This design was run with modified .lib files in place of the original ASAP7 PDK's. Gate delays, capacitances and power were changed (see the excerpt below), so these are not the results of the original ASAP7. The PDK's .lef, .gds and wire RC files are unchanged.

File: config.mk
export PLATFORM = asap7
export DESIGN_NAME = spi_slave
export DESIGN_NICKNAME = d
export VERILOG_FILES = /design/src/rtl/spi_pkg.sv /design/src/rtl/spi_sync.sv /design/src/rtl/spi_slave.sv
export SDC_FILE = /design/constraint.sdc
export NUM_CORES = 1
export LEC_CHECK = 0
export BC_NLDM_LIB_FILES = /design/modified/asap7sc7p5t_AO_RVT_FF_nldm_211120.lib /design/modified/asap7sc7p5t_INVBUF_RVT_FF_nldm_220122.lib /design/modified/asap7sc7p5t_OA_RVT_FF_nldm_211120.lib /design/modified/asap7sc7p5t_SIMPLE_RVT_FF_nldm_211120.lib /design/modified/asap7sc7p5t_SEQ_RVT_FF_nldm_220123.lib
export BUFFER_PORTS_ARGS = -buffer_cell BUFx4_ASAP7_75t_R
export CAP_MARGIN = 20
export CORE_MARGIN = 0.5
export CORE_UTILIZATION = 35
export CORNER = BC
export DETAILED_ROUTE_END_ITERATION = 12
export GPL_TIMING_DRIVEN = 0
export SKIP_CTS_REPAIR_TIMING = 1
export SYNTH_ARGS = -nofsm -noshare
export SYNTH_HDL_FRONTEND = slang
export SYNTH_HIERARCHICAL = 1
export SYNTH_MINIMUM_KEEP_SIZE = 0
export SYNTH_SLANG_ARGS = --single-unit
File: constraint.sdc
# times in ps, capacitances in fF
create_clock -name clk -period 410 [get_ports clk]
set_clock_uncertainty 15 [all_clocks]
set_input_delay 123 -clock clk [delete_from_list [all_inputs] [get_ports clk]]
set_output_delay 123 -clock clk [all_outputs]
set_load 1 [all_outputs]
File: src/rtl/spi_pkg.sv
// Shared SPI definitions: FSM encoding, default word width and CPOL/CPHA mode constants.
// Used by the slave today and intended for the SPI master as well.
package spi_pkg;

    typedef enum logic {
        ST_IDLE  = 1'b0,
        ST_SHIFT = 1'b1
    } spi_state_t;

    localparam int SPI_WIDTH = 8;

    localparam bit CPOL_LOW   = 1'b0;
    localparam bit CPOL_HIGH  = 1'b1;
    localparam bit CPHA_LEAD  = 1'b0;
    localparam bit CPHA_TRAIL = 1'b1;

endpackage

File: src/rtl/spi_sync.sv
// 2-flop synchronizer with a third flop for rise/fall detection; edges appear 2 clk after the input moves.
// No backpressure; edges are held off until the pipeline holds real samples after reset.
module spi_sync #(
    parameter bit RST_VAL = 1'b0
) (
    input  logic clk,
    input  logic reset,
    input  logic din,
    output logic sync,
    output logic rise,
    output logic fall
);

    logic       s1, s2, s3;
    logic [2:0] vld;

    always_ff @(posedge clk or negedge reset) begin
        if (!reset) begin
            s1  <= RST_VAL;
            s2  <= RST_VAL;
            s3  <= RST_VAL;
            vld <= '0;
        end else begin
            s1  <= din;
            s2  <= s1;
            s3  <= s2;
            vld <= {vld[1:0], 1'b1};
        end
    end

    // Reset values are not real observations: an input already active at reset
    // release must not look like a fresh edge.
    assign sync = s2;
    assign rise = vld[2] & s2 & ~s3;
    assign fall = vld[2] & ~s2 & s3;

endmodule

File: src/rtl/spi_slave.sv
// SPI slave, MSB first, any CPOL/CPHA; rx_valid pulses 1 clk after the final sample edge is seen.
// No backpressure: the master owns timing; tx_ready/tx_underrun report TX buffer state.
module spi_slave
    import spi_pkg::*;
#(
    parameter int WIDTH = SPI_WIDTH,
    parameter bit CPOL  = CPOL_LOW,
    parameter bit CPHA  = CPHA_LEAD
) (
    input  logic             clk,
    input  logic             reset,
    input  logic             sclk,
    input  logic             cs_n,
    input  logic             mosi,
    output logic             miso,
    output logic             miso_oe,
    input  logic [WIDTH-1:0] tx_data,
    input  logic             tx_load,
    output logic             tx_ready,
    output logic             tx_underrun,
    output logic [WIDTH-1:0] rx_data,
    output logic             rx_valid
);

    localparam int CW = (WIDTH > 1) ? $clog2(WIDTH) : 1;
    localparam logic [CW-1:0] LAST = CW'(WIDTH - 1);

    spi_state_t       state, state_nxt;
    logic [WIDTH-1:0] tx_sr, rx_sr, tx_buf;
    logic [CW-1:0]    bit_cnt;

    logic sclk_lvl_unused, sclk_rise, sclk_fall;
    logic cs_lvl_unused, cs_rise, cs_fall;
    logic mosi_s, mosi_rise_unused, mosi_fall_unused;

    spi_sync #(.RST_VAL(CPOL)) u_sync_sclk (
        .clk(clk), .reset(reset), .din(sclk),
        .sync(sclk_lvl_unused), .rise(sclk_rise), .fall(sclk_fall)
    );

    spi_sync #(.RST_VAL(1'b1)) u_sync_cs (
        .clk(clk), .reset(reset), .din(cs_n),
        .sync(cs_lvl_unused), .rise(cs_rise), .fall(cs_fall)
    );

    spi_sync #(.RST_VAL(1'b0)) u_sync_mosi (
        .clk(clk), .reset(reset), .din(mosi),
        .sync(mosi_s), .rise(mosi_rise_unused), .fall(mosi_fall_unused)
    );

    logic lead_e, trail_e, sample_e, shift_e;
    logic in_shift, active, enter, word_done, copy;

    assign lead_e    = CPOL ? sclk_fall : sclk_rise;
    assign trail_e   = CPOL ? sclk_rise : sclk_fall;
    assign sample_e  = CPHA ? trail_e : lead_e;
    assign shift_e   = CPHA ? lead_e  : trail_e;

    assign in_shift  = (state == ST_SHIFT);
    assign active    = in_shift && !cs_rise;
    assign enter     = (state == ST_IDLE) && cs_fall;
    assign word_done = active && sample_e && (bit_cnt == LAST);
    assign copy      = enter || word_done;

    always_ff @(posedge clk or negedge reset) begin
        if (!reset) state <= ST_IDLE;
        else        state <= state_nxt;
    end

    always_comb begin
        state_nxt = state;
        case (state)
            ST_IDLE:  if (cs_fall) state_nxt = ST_SHIFT;
            ST_SHIFT: if (cs_rise) state_nxt = ST_IDLE;
            default:  state_nxt = ST_IDLE;
        endcase
    end

    always_comb begin
        miso_oe = 1'b0;
        miso    = 1'b0;
        if (in_shift) begin
            miso_oe = 1'b1;
            miso    = tx_sr[WIDTH-1];
        end
    end

    always_ff @(posedge clk or negedge reset) begin
        if (!reset) begin
            tx_sr       <= '0;
            rx_sr       <= '0;
            tx_buf      <= '0;
            bit_cnt     <= '0;
            rx_data     <= '0;
            rx_valid    <= 1'b0;
            tx_underrun <= 1'b0;
            tx_ready    <= 1'b1;
        end else begin
            rx_valid    <= 1'b0;
            tx_underrun <= copy && tx_ready;

            // A freshly copied MSB is already on miso; a shift edge seen while the
            // counter sits at 0 belongs to that first bit and must not shift.
            if (copy)
                tx_sr <= tx_ready ? '0 : tx_buf;
            else if (active && shift_e && (bit_cnt != '0))
                tx_sr <= {tx_sr[WIDTH-2:0], 1'b0};

            if (enter || (in_shift && cs_rise))
                bit_cnt <= '0;
            else if (active && sample_e)
                bit_cnt <= (bit_cnt == LAST) ? '0 : bit_cnt + CW'(1);

            if (active && sample_e)
                rx_sr <= {rx_sr[WIDTH-2:0], mosi_s};

            if (word_done) begin
                rx_data  <= {rx_sr[WIDTH-2:0], mosi_s};
                rx_valid <= 1'b1;
            end

            // A load in the same cycle as a copy wins: the old buffer went out, the new one waits.
            if (tx_load) begin
                tx_buf   <= tx_data;
                tx_ready <= 1'b0;
            end else if (copy) begin
                tx_ready <= 1'b1;
            end
        end
    end

endmodule
File: asap7_excerpts/config.mk
# Excerpt of asap7/config.mk
# The design's config.mk overrides what is set with ?=.
export DONT_USE_CELLS          = *x1p*_ASAP7* *xp*_ASAP7*
export DONT_USE_CELLS          += SDF* ICG*
export IO_PLACER_H             ?= M4
export IO_PLACER_V             ?= M5
export PLACE_DENSITY ?= 0.60
export MIN_ROUTING_LAYER       ?= M2
export MIN_CLK_ROUTING_LAYER   ?= M4
export MAX_ROUTING_LAYER       ?= M7
File: asap7_excerpts/tech.lef
# Excerpt of asap7/lef/asap7_tech_1x_201209.lef
LAYER M1
  TYPE ROUTING ;
  DIRECTION VERTICAL ;
  PITCH 0.036 ;
  WIDTH 0.018 ;
END M1
LAYER M2
  TYPE ROUTING ;
  DIRECTION HORIZONTAL ;
  WIDTH 0.018 ;
  PITCH 0.045 0.036 ;
END M2
LAYER M3
  TYPE ROUTING ;
  DIRECTION VERTICAL ;
  PITCH 0.036 ;
  WIDTH 0.018 ;
END M3
LAYER M4
  TYPE ROUTING ;
  DIRECTION HORIZONTAL ;
  PITCH 0.048 ;
  WIDTH 0.024 ;
END M4
LAYER M5
  TYPE ROUTING ;
  DIRECTION VERTICAL ;
  PITCH 0.048 ;
  WIDTH 0.024 ;
END M5
LAYER M6
  TYPE ROUTING ;
  DIRECTION HORIZONTAL ;
  PITCH 0.064 ;
  WIDTH 0.032 ;
END M6
LAYER M7
  TYPE ROUTING ;
  DIRECTION VERTICAL ;
  PITCH 0.064 ;
  WIDTH 0.032 ;
  TYPE ROUTING ;
  DIRECTION VERTICAL ;
END M7
# Excerpt of asap7/lef/asap7sc7p5t_28_R_1x_220121a.lef
SITE asap7sc7p5t
  CLASS CORE ;
  SIZE 0.054 BY 0.270 ;
END asap7sc7p5t
File: asap7_excerpts/setRC.tcl
# Excerpt of asap7/setRC.tcl
# Resistance in kohm and capacitance in fF, per um of wire. Final timing uses extracted values instead.
set_layer_rc -layer M2 -resistance 4.62311E-02 -capacitance 1.84542E-01
set_layer_rc -layer M3 -resistance 3.63251E-02 -capacitance 1.53955E-01
set_layer_rc -layer M4 -resistance 2.03083E-02 -capacitance 1.89434E-01
set_layer_rc -layer M5 -resistance 1.93005E-02 -capacitance 1.71593E-01
set_layer_rc -layer M6 -resistance 1.18619E-02 -capacitance 1.76146E-01
set_layer_rc -layer M7 -resistance 1.25311E-02 -capacitance 1.47030E-01
set_wire_rc -signal -resistance 3.23151E-02 -capacitance 1.73323E-01
set_wire_rc -clock -resistance 5.13971E-02 -capacitance 1.44549E-01
File: asap7_excerpts/modified/cells.lib
/* modified .lib (not the original values) */
/* Excerpt of the modified library that the flow read. It holds, for a selection of cell families,
   the type with the most instances after synthesis of run 1. Some cells of the worst setup path
   after synthesis of run 1 are included. Some of that path's arcs have their delay table, with only
   the index points near the path's slews and loads. Of an arc's conditions, only those that set its
   delay on the path are kept. The other tables are samples, cut to their first index points. Units
   and nominal conditions, the same in each file, are given once. Everything else is left out. */
/* /design/modified/asap7sc7p5t_AO_RVT_FF_nldm_211120.lib (modified) */
library (asap7sc7p5t_AO_RVT_FF_nldm_211120) {
  delay_model : table_lookup;
  capacitive_load_unit (1,ff);
  leakage_power_unit : "1pW";
  time_unit : "1ps";
  voltage_unit : "1V";
  input_threshold_pct_fall : 50;
  input_threshold_pct_rise : 50;
  nom_voltage : 0.77;
  output_threshold_pct_fall : 50;
  output_threshold_pct_rise : 50;
  slew_lower_threshold_pct_fall : 10;
  slew_lower_threshold_pct_rise : 10;
  slew_upper_threshold_pct_fall : 90;
  slew_upper_threshold_pct_rise : 90;
  lu_table_template (delay_template_7x7_x1) {
    variable_1 : input_net_transition;
    variable_2 : total_output_net_capacitance;
  }
  power_lut_template (power_template_7x7_x1) {
    variable_1 : input_transition_time;
    variable_2 : total_output_net_capacitance;
  }
  cell (AO21x2_ASAP7_75t_R) {
    area : 0.10206;
    pin (Y) {
      direction : output;
      function : "(A1 * A2) + (B)";
      max_capacitance : 92.16;
      timing () {
        related_pin : "B";
        timing_sense : positive_unate;
        timing_type : combinational;
        when : "(!A1 * A2)";
        cell_rise (delay_template_7x7_x1) {
          index_1 ("5, 10");
          index_2 ("1.44, 2.88");
          values ( \
            "21.1623, 25.2132", \
            "23.979, 28.0267" \
          );
        }
      }
    }
    pin (A1) {
      direction : input;
      capacitance : 0.588653;
    }
    pin (A2) {
      direction : input;
      capacitance : 0.60378;
    }
    pin (B) {
      direction : input;
      capacitance : 0.60402;
    }
  }
  cell (AOI21x1_ASAP7_75t_R) {
    area : 0.11664;
    leakage_power () {
      value : 56.5548;
    }
    pin (Y) {
      direction : output;
      function : "(!A1 * !B) + (!A2 * !B)";
      max_capacitance : 23.04;
      internal_power () {
        related_pin : "B";
        when : "(!A1 * !A2)";
        rise_power (power_template_7x7_x1) {
          index_1 ("5, 10, 20");
          index_2 ("0.36, 0.72, 1.44");
          values ( \
            "0.298816, 0.303215, 0.307788", \
            "0.293787, 0.296228, 0.300534", \
            "0.297693, 0.298566, 0.300133" \
          );
        }
      }
    }
    pin (A1) {
      direction : input;
      capacitance : 1.1778;
    }
    pin (A2) {
      direction : input;
      capacitance : 1.03528;
    }
    pin (B) {
      direction : input;
      capacitance : 1.17954;
    }
  }
}
/* /design/modified/asap7sc7p5t_INVBUF_RVT_FF_nldm_220122.lib (modified) */
library (asap7sc7p5t_INVBUF_RVT_FF_nldm_211120) {
  lu_table_template (delay_template_7x7_x1) {
    variable_1 : input_net_transition;
    variable_2 : total_output_net_capacitance;
  }
  power_lut_template (power_template_7x7_x1) {
    variable_1 : input_transition_time;
    variable_2 : total_output_net_capacitance;
  }
  cell (BUFx2_ASAP7_75t_R) {
    area : 0.0729;
    leakage_power () {
      value : 31.3123;
    }
    pin (Y) {
      direction : output;
      function : "A";
      max_capacitance : 92.16;
    }
    pin (A) {
      direction : input;
      capacitance : 0.432782;
    }
  }
  cell (BUFx6f_ASAP7_75t_R) {
    area : 0.1458;
    pin (Y) {
      direction : output;
      function : "A";
      max_capacitance : 184.32;
      timing () {
        related_pin : "A";
        timing_sense : positive_unate;
        timing_type : combinational;
        cell_rise (delay_template_7x7_x1) {
          index_1 ("10, 20, 40");
          index_2 ("5.76, 11.52");
          values ( \
            "27.0127, 32.4582", \
            "31.7902, 37.2592", \
            "38.3746, 43.9807" \
          );
        }
      }
    }
    pin (A) {
      direction : input;
      capacitance : 0.99987;
    }
  }
  cell (INVx1_ASAP7_75t_R) {
    area : 0.04374;
    leakage_power () {
      value : 18.5912;
    }
    pin (Y) {
      direction : output;
      function : "!A";
      max_capacitance : 46.08;
      internal_power () {
        related_pin : "A";
        rise_power (power_template_7x7_x1) {
          index_1 ("5, 10");
          index_2 ("0.72, 1.44");
          values ( \
            "0.0952295, 0.0980776", \
            "0.0916897, 0.0934038" \
          );
        }
      }
    }
    pin (A) {
      direction : input;
      capacitance : 0.676879;
    }
  }
  cell (INVx3_ASAP7_75t_R) {
    area : 0.0729;
    pin (Y) {
      direction : output;
      function : "!A";
      max_capacitance : 92.16;
      timing () {
        related_pin : "A";
        timing_sense : negative_unate;
        timing_type : combinational;
        cell_rise (delay_template_7x7_x1) {
          index_1 ("20, 40");
          index_2 ("1.44, 2.88, 5.76");
          values ( \
            "10.7619, 14.1114, 19.4071", \
            "14.2625, 18.8649, 25.9911" \
          );
        }
      }
    }
    pin (A) {
      direction : input;
      capacitance : 1.93986;
    }
  }
}
/* /design/modified/asap7sc7p5t_OA_RVT_FF_nldm_211120.lib (modified) */
library (asap7sc7p5t_OA_RVT_FF_nldm_211120) {
  lu_table_template (delay_template_7x7_x1) {
    variable_1 : input_net_transition;
    variable_2 : total_output_net_capacitance;
  }
  cell (OA211x2_ASAP7_75t_R) {
    area : 0.11664;
    leakage_power () {
      value : 69.2181;
    }
    pin (Y) {
      direction : output;
      function : "(A1 * B * C) + (A2 * B * C)";
      max_capacitance : 92.16;
      timing () {
        related_pin : "A1";
        timing_sense : positive_unate;
        timing_type : combinational;
        cell_rise (delay_template_7x7_x1) {
          index_1 ("20, 40");
          index_2 ("1.44, 2.88");
          values ( \
            "27.0389, 30.3239", \
            "32.2016, 35.5322" \
          );
        }
      }
    }
    pin (A1) {
      direction : input;
      capacitance : 0.514108;
    }
    pin (A2) {
      direction : input;
      capacitance : 0.541898;
    }
    pin (B) {
      direction : input;
      capacitance : 0.415166;
    }
    pin (C) {
      direction : input;
      capacitance : 0.424898;
    }
  }
}
/* /design/modified/asap7sc7p5t_SIMPLE_RVT_FF_nldm_211120.lib (modified) */
library (asap7sc7p5t_SIMPLE_RVT_FF_nldm_250407) {
  lu_table_template (delay_template_7x7) {
    variable_1 : input_net_transition;
    variable_2 : total_output_net_capacitance;
  }
  cell (AND3x1_ASAP7_75t_R) {
    area : 0.08748;
    cell_leakage_power : 43.848;
    leakage_power () {
      value : 43.848;
    }
    pin (Y) {
      direction : output;
      function : "(A * B * C)";
      max_capacitance : 46.08;
    }
    pin (A) {
      direction : input;
      capacitance : 0.470392;
    }
    pin (B) {
      direction : input;
      capacitance : 0.440962;
    }
    pin (C) {
      direction : input;
      capacitance : 0.4647;
    }
  }
  cell (AND3x2_ASAP7_75t_R) {
    area : 0.10206;
    pin (Y) {
      direction : output;
      function : "(A * B * C)";
      max_capacitance : 92.16;
      timing () {
        related_pin : "C";
        timing_sense : positive_unate;
        timing_type : combinational;
        cell_rise (delay_template_7x7) {
          index_1 ("5, 10, 20, 40");
          index_2 ("1.44, 2.88");
          values ( \
            "23.7798, 27.1219", \
            "24.5744, 27.9116", \
            "26.0309, 29.3698", \
            "28.3249, 31.7284" \
          );
        }
      }
    }
    pin (A) {
      direction : input;
      capacitance : 0.470971;
    }
    pin (B) {
      direction : input;
      capacitance : 0.440881;
    }
    pin (C) {
      direction : input;
      capacitance : 0.464773;
    }
  }
  cell (NAND2x1_ASAP7_75t_R) {
    area : 0.08748;
    cell_leakage_power : 56.9578;
    leakage_power () {
      value : 56.9578;
    }
    pin (Y) {
      direction : output;
      function : "(!A) + (!B)";
      max_capacitance : 46.08;
    }
    pin (A) {
      direction : input;
      capacitance : 0.938713;
    }
    pin (B) {
      direction : input;
      capacitance : 0.940078;
    }
  }
  cell (NAND2x2_ASAP7_75t_R) {
    area : 0.1458;
    pin (Y) {
      direction : output;
      function : "(!A) + (!B)";
      max_capacitance : 92.16;
      timing () {
        related_pin : "B";
        timing_sense : negative_unate;
        timing_type : combinational;
        cell_fall (delay_template_7x7) {
          index_1 ("5, 10, 20");
          index_2 ("1.44, 2.88");
          values ( \
            "8.36533, 10.8526", \
            "10.2022, 13.1823", \
            "12.3388, 16.2736" \
          );
        }
      }
    }
    pin (A) {
      direction : input;
      capacitance : 1.82621;
    }
    pin (B) {
      direction : input;
      capacitance : 1.93293;
    }
  }
  cell (NOR2x1_ASAP7_75t_R) {
    area : 0.08748;
    cell_leakage_power : 22.9365;
    leakage_power () {
      value : 22.9365;
    }
    pin (Y) {
      direction : output;
      function : "(!A * !B)";
      max_capacitance : 46.08;
      timing () {
        related_pin : "A";
        timing_sense : negative_unate;
        timing_type : combinational;
        cell_rise (delay_template_7x7) {
          index_1 ("5, 10");
          index_2 ("0.72, 1.44");
          values ( \
            "9.12969, 11.6715", \
            "10.7696, 13.3926" \
          );
        }
      }
    }
    pin (A) {
      direction : input;
      capacitance : 0.926024;
    }
    pin (B) {
      direction : input;
      capacitance : 0.938561;
    }
  }
  cell (OR2x2_ASAP7_75t_R) {
    area : 0.08748;
    cell_leakage_power : 67.2834;
    leakage_power () {
      value : 67.2834;
    }
    pin (Y) {
      direction : output;
      function : "(A) + (B)";
      max_capacitance : 92.16;
    }
    pin (A) {
      direction : input;
      capacitance : 0.533931;
    }
    pin (B) {
      direction : input;
      capacitance : 0.531999;
    }
  }
  cell (OR5x1_ASAP7_75t_R) {
    area : 0.11664;
    pin (Y) {
      direction : output;
      function : "(A) + (B) + (C) + (D) + (E)";
      max_capacitance : 46.08;
      timing () {
        related_pin : "E";
        timing_sense : positive_unate;
        timing_type : combinational;
        cell_fall (delay_template_7x7) {
          index_1 ("5, 10, 20");
          index_2 ("0.72, 1.44, 2.88, 5.76");
          values ( \
            "39.3854, 43.3543, 49.7938, 60.4199", \
            "40.4299, 44.3889, 50.842, 61.4601", \
            "42.2479, 46.21, 52.6541, 63.2564" \
          );
        }
      }
    }
    pin (A) {
      direction : input;
      capacitance : 0.527626;
    }
    pin (B) {
      direction : input;
      capacitance : 0.485905;
    }
    pin (C) {
      direction : input;
      capacitance : 0.484041;
    }
    pin (D) {
      direction : input;
      capacitance : 0.484418;
    }
    pin (E) {
      direction : input;
      capacitance : 0.522334;
    }
  }
  cell (TIEHIx1_ASAP7_75t_R) {
    area : 0.04374;
    cell_leakage_power : 0.33729;
    leakage_power () {
      value : 0.33729;
    }
    pin (H) {
      direction : output;
      function : "1";
    }
  }
  cell (XNOR2x2_ASAP7_75t_R) {
    area : 0.16038;
    cell_leakage_power : 92.619;
    leakage_power () {
      value : 92.619;
    }
    pin (Y) {
      direction : output;
      function : "(A * B) + (!A * !B)";
      max_capacitance : 92.16;
      timing () {
        related_pin : "A";
        timing_sense : non_unate;
        timing_type : combinational;
        cell_rise (delay_template_7x7) {
          index_1 ("5, 10, 20");
          index_2 ("1.44, 2.88, 5.76");
          values ( \
            "26.3338, 29.2134, 34.3833", \
            "27.8012, 30.6876, 35.8524", \
            "30.3694, 33.2522, 38.4302" \
          );
        }
      }
    }
    pin (A) {
      direction : input;
      capacitance : 0.930726;
    }
    pin (B) {
      direction : input;
      capacitance : 0.872332;
    }
  }
}
/* /design/modified/asap7sc7p5t_SEQ_RVT_FF_nldm_220123.lib (modified) */
library (asap7sc7p5t_SEQ_RVT_FF_nldm_220123) {
  lu_table_template (delay_template_7x7) {
    variable_1 : input_net_transition;
    variable_2 : total_output_net_capacitance;
  }
  power_lut_template (passive_power_template_7x1) {
    variable_1 : input_transition_time;
  }
  cell (DFFASRHQNx1_ASAP7_75t_R) {
    area : 0.37908;
    leakage_power () {
      value : 150.63;
    }
    pin (QN) {
      direction : output;
      function : "IQN";
      max_capacitance : 46.08;
      timing () {
        related_pin : "CLK";
        timing_sense : non_unate;
        timing_type : rising_edge;
        cell_fall (delay_template_7x7) {
          index_1 ("5, 10");
          index_2 ("1.44, 2.88");
          values ( \
            "49.3377, 57.0431", \
            "51.213, 58.9193" \
          );
        }
      }
    }
    pin (CLK) {
      direction : input;
      capacitance : 0.422648;
      internal_power () {
        when : "(!D * !RESETN * !SETN * !QN)";
        rise_power (passive_power_template_7x1) {
          index_1 ("5, 10");
          values ( \
            "0.2676, 0.263728" \
          );
        }
      }
    }
    pin (D) {
      direction : input;
      capacitance : 0.52368;
    }
    pin (RESETN) {
      direction : input;
      capacitance : 0.674444;
    }
    pin (SETN) {
      direction : input;
      capacitance : 0.978146;
    }
    ff (IQN,IQNN) {
      clear : "!SETN";
      clocked_on : "CLK";
      next_state : "!D";
      preset : "!RESETN";
    }
  }
}
# results with the modified .lib
== The excerpt's cells in the synthesized netlist of run 1 ==
{| class="wikitable"
|+ Instances and area
! cell type !! number !! total area (um^2)
|-
| DFFASRHQNx1 || 56 || 21.228
|-
| INVx1 || 40 || 1.750
|-
| AOI21x1 || 14 || 1.633
|-
| NOR2x1 || 11 || 0.962
|-
| NAND2x1 || 10 || 0.875
|-
| OA211x2 || 9 || 1.050
|-
| AND3x1 || 9 || 0.787
|-
| AO21x2 || 8 || 0.816
|-
| BUFx2 || 4 || 0.292
|-
| INVx3 || 4 || 0.292
|-
| TIEHIx1 || 4 || 0.175
|-
| BUFx6f || 3 || 0.437
|-
| AND3x2 || 3 || 0.306
|-
| OR2x2 || 2 || 0.175
|-
| XNOR2x2 || 1 || 0.160
|-
| NAND2x2 || 1 || 0.146
|-
| OR5x1 || 1 || 0.117
|-
| types not in the excerpt (9) || 36 || 3.674
|-
| all cells || 216 || 34.875
|}

== Cell delays on the worst setup path before layout of run 1 ==
Ideal clock, no wire load.

* Path type: register -> register
* Clock arrival at the launching flip-flop: 0.0 ps

{| class="wikitable"
|+ Arcs
! cell type !! arc !! edge in and out !! slew at the input (ps) !! fanout !! output load (fF) !! cell delay (ps)
|-
| DFFASRHQNx1 || CLK->QN || rise->fall || 0.0 || 2 || 2.40 || 52.6
|-
| INVx3 || A->Y || fall->rise || 29.6 || 2 || 0.99 || 11.2
|-
| AND3x2 || C->Y || rise->rise || 13.0 || 1 || 1.00 || 24.0
|-
| BUFx6f || A->Y || rise->rise || 10.3 || 10 || 6.53 || 27.9
|-
| NAND2x2 || B->Y || rise->fall || 18.5 || 3 || 1.86 || 13.1
|-
| OR5x1 || E->Y || fall->fall || 17.8 || 2 || 2.54 || 50.7
|-
| INVx3 || A->Y || fall->rise || 26.4 || 7 || 5.29 || 20.5
|-
| BUFx6f || A->Y || rise->rise || 25.2 || 10 || 7.15 || 34.8
|-
| OA211x2 || A1->Y || rise->rise || 20.6 || 1 || 0.60 || 25.3
|-
| AO21x2 || B->Y || rise->rise || 9.2 || 1 || 0.52 || 20.9
|}

* Arrival time: 281.1 ps
* Required time: 376.6 ps
* Setup slack: 95.5 ps

# results with the modified .lib
==> results of run 1 <==
cell usage in the layout (no fill, tap or decap), types with 9 or more instances in the layout:
cell type / n
TIEHIx1: 54
DFFASRHQNx1: 52
INVx1: 36
BUFx4: 25
AOI21x1: 14
NOR2x1: 11
BUFx2: 10
NAND2x1: 10
OA211x2: 9
AO21x1: 9
registers in the layout (all words and copies together), names as in the netlist, 3 cells and up:
signal           count
rx_sr                7
bit_cnt              3
u_sync_sclk/vld      3
rx_data              8
tx_sr                8
tx_buf               8
u_sync_cs/vld        3
per-stage QoR:
stage	cells	area, sq um	hold slack (ps)
2_1_floorplan	256	35.2	24.7
3_3_place_gp	351	39.8	24.7
3_5_place_dp	351	39.8	25.2
4_1_cts	359	40.8	21.0
5_1_grt	359	40.8	21.9
6_report	359	40.8	19.2
metal layers:
layer	wire length (microns)	global-route usage [%]	vias up
M4	19	1.48	20
M6	0	0	0
M2	195	12.5	1077
M3	237	11.4	62
M5	14	1.98	0
M1	-	-	768
M7	0	0	-
report_power, final:
group	total, mW	leakage, nW	switching (mW)	internal [mW]
logic	0.0920	6.73	0.0448	0.0472
clock network	0.116	0.290	0.0513	0.0646
registers	0.188	4.64	0.0280	0.160
layout make-up:
| type | instances | share of cell area, % |
|---|---|---|
| well taps | 70 | 5.01 |
| tie cells | 54 | 5.79 |
| flip-flops and latches | 52 | 48.4 |
| repair buffers | 25 | 6.26 |
| plain buffers | 10 | 2.43 |
| inverters | 40 | 4.58 |
| multi-input cells | 100 | 25.1 |
| clock buffers | 8 | 2.43 |
how the worst max path moves through the flow:
stage                                     startpoint  slack, ps  depth (start not counted)                    to
final                             in_shift$_DFF_PN0_         33                          3               miso_oe
after global routing              in_shift$_DFF_PN0_         21                          3               miso_oe
after CTS                         in_shift$_DFF_PN0_         30                          3               miso_oe
after detailed placement  u_sync_sclk/sync$_DFF_PN0_         76                          9  tx_sr[5]$_DFFE_PN0P_
after global placement    u_sync_sclk/sync$_DFF_PN0_         77                          9  tx_sr[4]$_DFFE_PN0P_
after floorplan           u_sync_sclk/sync$_DFF_PN0_         95                          9  tx_sr[3]$_DFFE_PN0P_
worst max-delay path, delay by kind of cell (launching register included):
family | cells | cell delay, ps
buffers and inverters | 3 | 106
flip-flops | 1 | 56
==> results summary, run 1 <==
The global-route usage over all layers is 5.58%. Clock latency on the worst-skew pair, taken at its later pin, is 77 ps. Setup repair after global routing left no endpoint under its margin. The origin of the worst min-delay path is u_sync_cs/vld[0]$_DFF_PN0_. The detailed-router iteration count before antenna repair is 2.

The setup path with the least slack is of type register to output port. The floorplan die width came out at 10.7 microns. The vertical extent of the die is 10.7 microns.

Summed over all layers, the routed wires come to 467 microns. The summed negative setup slack over all endpoints is 0 ps. In this run, CTS created clock tree buffers numbering 5. The average wire per cell in the routed design came out at 1.30 microns. The clock-pin slew of the registers on the worst-case setup and hold paths came out at 55 ps. Registers take 19.7 sq um. In this run the deepest clock path goes through 2 buffers. The initial DRC count is 70. The total power divided by cell area came out at 9720 mW/mm^2. The clock sink count came out at 52.

The critical path goes through BUFx3 > INVx1 > BUFx4. The critical-path cell with the highest stage delay is DFFASRHQNx1. TritonCTS built the clock tree. The number of maximum-capacitance constraint violations is 0. The worst register-to-register path has a setup slack of 62 ps. The final layout contains 302 nets. The path with the worst hold slack has its endpoint at u_sync_cs/vld[1]$_DFF_PN0_.

In this run the standard cell core region covers 91.3 sq um. The final number of max-transition violations came to 0. The final count of negative-setup-slack endpoints is 0. Summing every instance area after synthesis gives 33.0 sq um. The arrival time of data at the critical path endpoint is 239 ps.

The number of buffers inserted by port buffering is 25. Derived from the worst setup path, the maximum achievable clock frequency is 2650 MHz. The total chip power is 0.396 mW. The Yosys step of the flow raised 35 warnings.

The flow ran to the end, and the final reports show no timing, DRC or antenna violations. 27 I/O pins were placed. The destination of the worst register-to-register timing path is tx_sr[5]$_DFFE_PN0P_. After floorplanning, the core was divided into 35 placement rows. The number of filler cells placed in the layout is 486. The clock period minus final worst setup slack came out at 377 ps.

The required time at the worst-slack endpoint came out at 272 ps. The normalized max-slew margin is 53.3%. The transition time of the tightest slew-check pin came out at 150 ps. Counting cells, the worst reg-to-reg path comes to 9.

Entering global routing, the biggest net connects 53 pins. The ratio of cells with drive above 1 in the final layout is 28.7%. Using the TritonRoute via totals, the vias-per-cell ratio works out to 5.37. The post-detailed-route DRC marker count is 0. In this run the worst hold path is classified as register to register. The global placer's final weighted congestion came out at 0.494. Once the floorplan was initialized, standard cells occupied 36.1% of the core. The number of cells traversed by the worst hold path came out at 1.

The post-DP HPWL came out at 333 microns. Along the worst path, the maximum fanout reaches 7. In the post-route analysis, the smallest setup slack over all paths is 32.8 ps. In this run the critical register-to-register path is launched from u_sync_sclk/sync$_DFF_PN0_.

In this run the static leakage power is 11.7 nW. The post-place setup slack is 75.7 ps. The cell count after synthesis came out at 206. The number of global-route vias before repair came out at 1,862.

The via count is 1,927. The number of nets with antenna violations after detailed routing is 0. The tree is rooted in a BUFx2. The worst-case IR drop observed on VDD is 2740 uV.

For this run, the slowest stage of the critical path takes 56 ps. The end-of-flow core utilization came out at 44.6%. The fraction of the cycle the final worst path needs came out at 92.0%. The overall die area came out at 115 sq um. The category of the worst setup path capture point is an output port.

STA classifies the critical path startpoint as a register. Compared with the post-synthesis result, the final layout area differs by 23.6%. The number of hold violations in the final report came to 0.

The final antenna diode count came out at 0. The H-tree was split into 2 levels. The total grt overflow came out at 0. The global-route wire length before repair is 815 microns. The combined area of the multi-input logic cells is 10.2 sq um.

The synthesized area per cell came out at 0.160 sq um.
No activity file was read; power rests on OpenSTA's default activity.
==> run 2: changes to the inputs <==
ABC_CLOCK_PERIOD_IN_PS = 410   (was default)
PLACE_DENSITY = 0.64   (was default)
# results with the modified .lib
==> results summary, run 2 (synthesis gave the netlist of run 1 again) <==
The via count is 1,931. The placement row count came out at 35. The number of nets with antenna violations after detailed routing is 0. STA classifies the critical path startpoint as a register. The kind of path behind the tightest hold check is register to register. Of the available clock period, the critical path in the final layout requires 91.4%. The count of pins on the block boundary came out at 27. The global-route usage over all layers is 5.54%. The arrival time of data at the critical path endpoint came out at 237 ps. The maximum buffer depth of the clock tree is 2. Before CTS, the worst setup slack after placement is 75.6 ps.

The area growth from synthesis to layout is 21.9%. For this configuration, the core starts out at a cell density of 36.1%. The initial DRC count came out at 45.

The maximum clock frequency came out at 2670 MHz. The worst register-to-register path begins at u_sync_sclk/sync$_DFF_PN0_. The number of filler cells placed in the layout is 473. After detailed routing, the total wire length is 462 microns.

The library cells used most frequently in the layout, excluding fill and tap cells, are TIEHIx1, DFFASRHQNx1, INVx1. The clock-pin slew of the registers on the worst-case setup and hold paths is 52 ps. Tracing the worst setup path back leads to its startpoint at in_shift$_DFF_PN0_.

In the routed layout, each cell is associated on average with a via count of 5.41. The final antenna diode count is 0. The worst setup path is of the register to output port kind. The floorplan die width came out at 10.7 microns. Clock tree synthesis selected as its root buffer the cell BUFx2. For the worst-skew pair, the clock arrives at the later sink with an insertion delay of 78 ps. The reg2reg setup slack is 66 ps. Following the worst setup path forward leads to its endpoint at miso_oe. The post-route netlist has 28.2% of its cells at a drive strength greater than 1. The number of global-route vias before repair came to 1,858.

The transition time of the tightest slew-check pin came out at 159 ps. Entering global routing, the biggest net connects 53 pins. The final net count came out at 302. The register cell area after layout came out at 19.7 sq um. The detailed-router iteration count before antenna repair is 2. The library cell used most frequently in the layout, excluding fill and tap cells, is TIEHIx1. The post-DP HPWL is 337 microns. The count of cells along the worst register-to-register path is 9. The number of H-tree levels came out at 2. The total power divided by cell area came out at 8680 mW/mm^2.

The overall die area came out at 115 sq um. The region available for standard cell placement spans 91.3 sq um. Measured against its own limit, the worst slew margin works out to 50.3%. Summing all multi-input logic gate instances after layout gives 10.2 sq um. The summed negative setup slack over all endpoints is 0 ps. The number of buffers inserted by port buffering came out at 25. For the worst setup path, the data required time is 272 ps.

In the routed design, unresolved DRC markers number 0. The global placer's final weighted congestion came out at 0.497. The peak supply drop is 1790 uV. The number of maximum-capacitance constraint violations is 0. In the final routing, the length of wire on M2 measures 176 microns. The total grt overflow is 0. Setup violations remaining at the end of the flow were counted as 0.

After detailed routing, the average wire length per cell comes to 1.29 microns. The slack of the critical path is 35.4 ps. In this run the static leakage power is 11.5 nW.

The global-route wire length before repair is 799 microns. The die is 10.7 microns tall. The run finished with clean final reports. TritonCTS built the clock tree. The category of the worst setup path capture point is an output port. The clock sink count came out at 52.

The endpoint identified for the worst register-to-register timing path is tx_sr[4]$_DFFE_PN0P_. The final number of max-transition violations is 0. The clock buffer count from CTS is 5. The peak fanout along the critical path came out at 7. The routed length on M4 is 27 microns. Hold is met by 19.5 ps. The number of hold violations in the final report is 0. The worst path needs 375 ps of the cycle, external delays included. The total M3 wirelength after detailed routing came out at 243 microns. The largest registers in the layout are rx_data: 8 flops, tx_buf: 8 flops, tx_sr: 8 flops.

Setup repair after global routing left no endpoint under its margin.
-- run 2: routing by layer --
| layer | track usage, % | part of all wire, % | up-vias |
|---|---|---|---|
| M5 | 2.06 | 3.5 | 0 |
| M6 | 0 | 0 | 0 |
| M3 | 11.5 | 53 | 74 |
| M7 | 0 | 0 | - |
| M1 | - | - | 766 |
| M2 | 12.1 | 38 | 1076 |
| M4 | 1.44 | 5.8 | 15 |
-- run 2: worst max-delay path: stages (launching register included) --
cell and delay (ps):
DFFASRHQNx1 56, BUFx3 36, INVx1 23, BUFx4 44
-- run 2: cell type report --
type	instances	area share, %
tie cells	54	5.87
well taps	70	5.08
plain buffers	10	2.47
clock inverters	1	0.181
clock buffers	5	0.906
inverters	40	4.64
repair buffers	25	6.35
flip-flops and latches	52	49.0
multi-input cells	100	25.5
-- run 2: per-stage QoR --
step	total power [mW]	area (sq um)	utilization [%]	cells
final	0.349	40.2	44.0	357
after global routing	0.366	40.2	44.0	357
after CTS	0.353	40.2	44.0	357
after detailed placement	0.284	39.8	43.5	351
after global placement	0.282	39.8	43.5	351
after floorplan	0.262	35.2	-	256
-- run 2: worst min path at each step --
stage,from,end,cells after the start
3_5_place_dp,u_sync_sclk/vld[0]$_DFF_PN0_,u_sync_sclk/vld[1]$_DFF_PN0_,1
3_3_place_gp,u_sync_sclk/vld[1]$_DFF_PN0_,u_sync_sclk/vld[2]$_DFF_PN0_,1
4_1_cts,u_sync_cs/vld[0]$_DFF_PN0_,u_sync_cs/vld[1]$_DFF_PN0_,1
6_report,u_sync_cs/vld[0]$_DFF_PN0_,u_sync_cs/vld[1]$_DFF_PN0_,1
5_1_grt,u_sync_cs/vld[0]$_DFF_PN0_,u_sync_cs/vld[1]$_DFF_PN0_,1
2_1_floorplan,u_sync_cs/s1$_DFF_PN1_,u_sync_cs/sync$_DFF_PN1_,1
-- run 2: power by group --
group,internal [mW],total (mW),switching [mW],leakage [nW]
sequential,0.160,0.188,0.0280,4.64
combinational,0.0472,0.0915,0.0444,6.73
clock,0.0192,0.0695,0.0504,0.106
total,0.226,0.349,0.123,11.5
==> run 3: changes to the inputs <==
REMOVE_ABC_BUFFERS = 1   (was default)
# results with the modified .lib
==> results summary, run 3 (synthesis gave the netlist of run 1 again) <==
The number of global-route vias before repair is 1,780. The maximum number of pins on one net before global-route repair is 53. The classification of the worst setup path is register to output port. Setup violations remaining at the end of the flow were counted as 0.

The final number of max-transition violations came out at 0. The clock latency of the later-clocked register in the worst-skew pair is 75 ps. The maximum buffer depth of the clock tree is 2. In this run the core area contains 35 standard-cell rows. The delay of the slowest cell on the worst path came out at 78 ps. The total grt overflow came out at 0. The leakage power of the design is 11.1 nW.

The required time at the worst-slack endpoint is 272 ps. For the pin with the worst max-slew slack, the measured transition is 156 ps. The total M3 wirelength after detailed routing came out at 219 microns. The H-tree generated during clock tree synthesis spans 2 levels.

The final antenna diode count came out at 0. The count of pins on the block boundary came out at 27. The normalized max-slew margin is 51.4%. The register cell area after layout is 19.7 sq um. The area growth from synthesis to layout came out at 19.2%.

The most frequent standard cell in the layout excluding fill and tap cells is TIEHIx1. The end-of-flow core utilization is 43.0%. Leaving out fill and tap cells, the most frequent cells in the layout are TIEHIx1, DFFASRHQNx1, INVx1.

The first global-routing pass estimated 764 microns of wire. The critical-path cell with the highest stage delay is DFFASRHQNx1. After detailed routing, the number of remaining DRC violations is 0. The initial DRC count is 40. The worst register-to-register path ends at tx_sr[0]$_DFFE_PN0P_. Setup repair after global routing left no endpoint under its margin. The kind of cell adding the most delay to the critical path is buffers and inverters.

The vertical extent of the die is 10.7 microns. Once the floorplan was initialized, standard cells occupied 36.1% of the core. The peak supply drop came out at 2680 uV.

The critical path ends at miso_oe. The via density per instance is 5.42. The via count is 1,887. The startpoint identified for the worst hold timing path is u_sync_sclk/s1$_DFF_PN0_. The number of filler cells placed in the layout is 512.

The fraction of the cycle the final worst path needs is 90.1%. The highest layer touched by signal routing is M5. The critical path crosses 2 cells after its start point. The clock buffer count from CTS is 5. The critical path goes through INVx1 > BUFx4. The number of nets with antenna violations after detailed routing is 0.

The multi-input combinational cells in the finished layout cover a total of 10.2 sq um. The number of buffers inserted by port buffering came out at 26. For this block, the routed nets add up to 429 microns of wire. Once placement completed, the tool counted placed cells totaling 342. The region available for standard cell placement spans 91.3 sq um.

STA classifies the critical path endpoint as an output port. The number of hold violations in the final report is 0. The number of maximum-capacitance constraint violations is 0.

The kind of path behind the tightest hold check is register to register. The peak fanout along the critical path is 7. The largest registers in the layout are rx_data: 8 flops, tx_buf: 8 flops, tx_sr: 8 flops. The global placer's final weighted congestion came out at 0.501. The detailed-router iteration count before antenna repair is 3. Tracing the worst setup path back leads to its startpoint at in_shift$_DFF_PN0_.

The summed negative setup slack over all endpoints came out at 0 ps. The run finished with clean final reports. The ratio of cells with drive above 1 in the final layout came out at 25.9%.

The worst register-to-register path begins at u_sync_cs/sync$_DFF_PN1_. The average wire per cell in the routed design is 1.23 microns. The die covers 115 sq um. CTS placed an instance of BUFx2 at the clock tree root.

The clock tree from TritonCTS is built. The maximum clock frequency is 2710 MHz. The number of buffers and inverters on the critical path is 2. Setup slack on the critical path of the routed design comes to 40.7 ps. The worst register-to-register path has a depth of 6.

The total chip power is 0.343 mW. The global-route usage over all layers came out at 5.21%. The reg2reg setup slack is 66 ps. The floorplan die width is 10.7 microns. The clock sink count came out at 52. The routed length on M2 came out at 175 microns. The post-DP HPWL came out at 306 microns. The type of origin of the critical path is a register. The clock-pin slew of the registers on the worst-case setup and hold paths is 50 ps. The arrival time of data at the critical path endpoint came out at 231 ps. The post-route non-filler standard cell count is 348. The total power divided by cell area came out at 8710 mW/mm^2. The final net count came out at 293. The clock period minus final worst setup slack came out at 369 ps.

After detailed routing, the M4 layer carries 25 microns of wire. The post-place setup slack came out at 73.4 ps.
==> run 3: worst min path at each step <==
stage,to,slack (ps),cells past startpoint
after floorplan,u_sync_cs/sync$_DFF_PN1_,25,1
final,u_sync_sclk/sync$_DFF_PN0_,22,1
after detailed placement,u_sync_cs/sync$_DFF_PN1_,25,1
after global routing,u_sync_sclk/sync$_DFF_PN0_,24,1
after global placement,u_sync_cs/sync$_DFF_PN1_,25,1
after CTS,u_sync_sclk/sync$_DFF_PN0_,24,1
==> run 3: final cells by class <==
cell class	count	share of cell area, %
Tie cell	54	6.01
Sequential cell	52	50.1
Multi-Input combinational cell	100	26.1
Clock inverter	1	0.185
Timing Repair Buffer	26	6.75
Tap cell	70	5.19
Clock buffer	5	0.927
Inverter	40	4.75
==> run 3: power by group <==
part / total, mW / switching [mW] / internal, mW
Clock: 0.0672 / 0.0481 / 0.0191
Sequential: 0.190 / 0.0297 / 0.160
Combinational: 0.0857 / 0.0418 / 0.0438
==> run 3: worst reg2reg max path, delay by kind of cell, from the launching register on <==
kind                   cells  stage delay (ps)
and+or+nand+nor            4              204
DFF                        1               67
AOI/OAI and AO/OA          1               28
buffers and inverters      1               12
==> run 3: metrics by stage <==
stage | area [sq um] | hold slack [ps]
after floorplan | 34.2 | 24.7
after global placement | 38.9 | 24.7
after detailed placement | 38.9 | 25.3
after CTS | 39.3 | 23.7
after global routing | 39.3 | 23.7
final | 39.3 | 21.9
==> run 3: layer usage <==
metal	up-vias	track usage, %
M7	-	0
M6	0	0
M5	0	1.61
M4	14	1.66
M3	75	10.6
M2	1050	11.6
M1	748	-
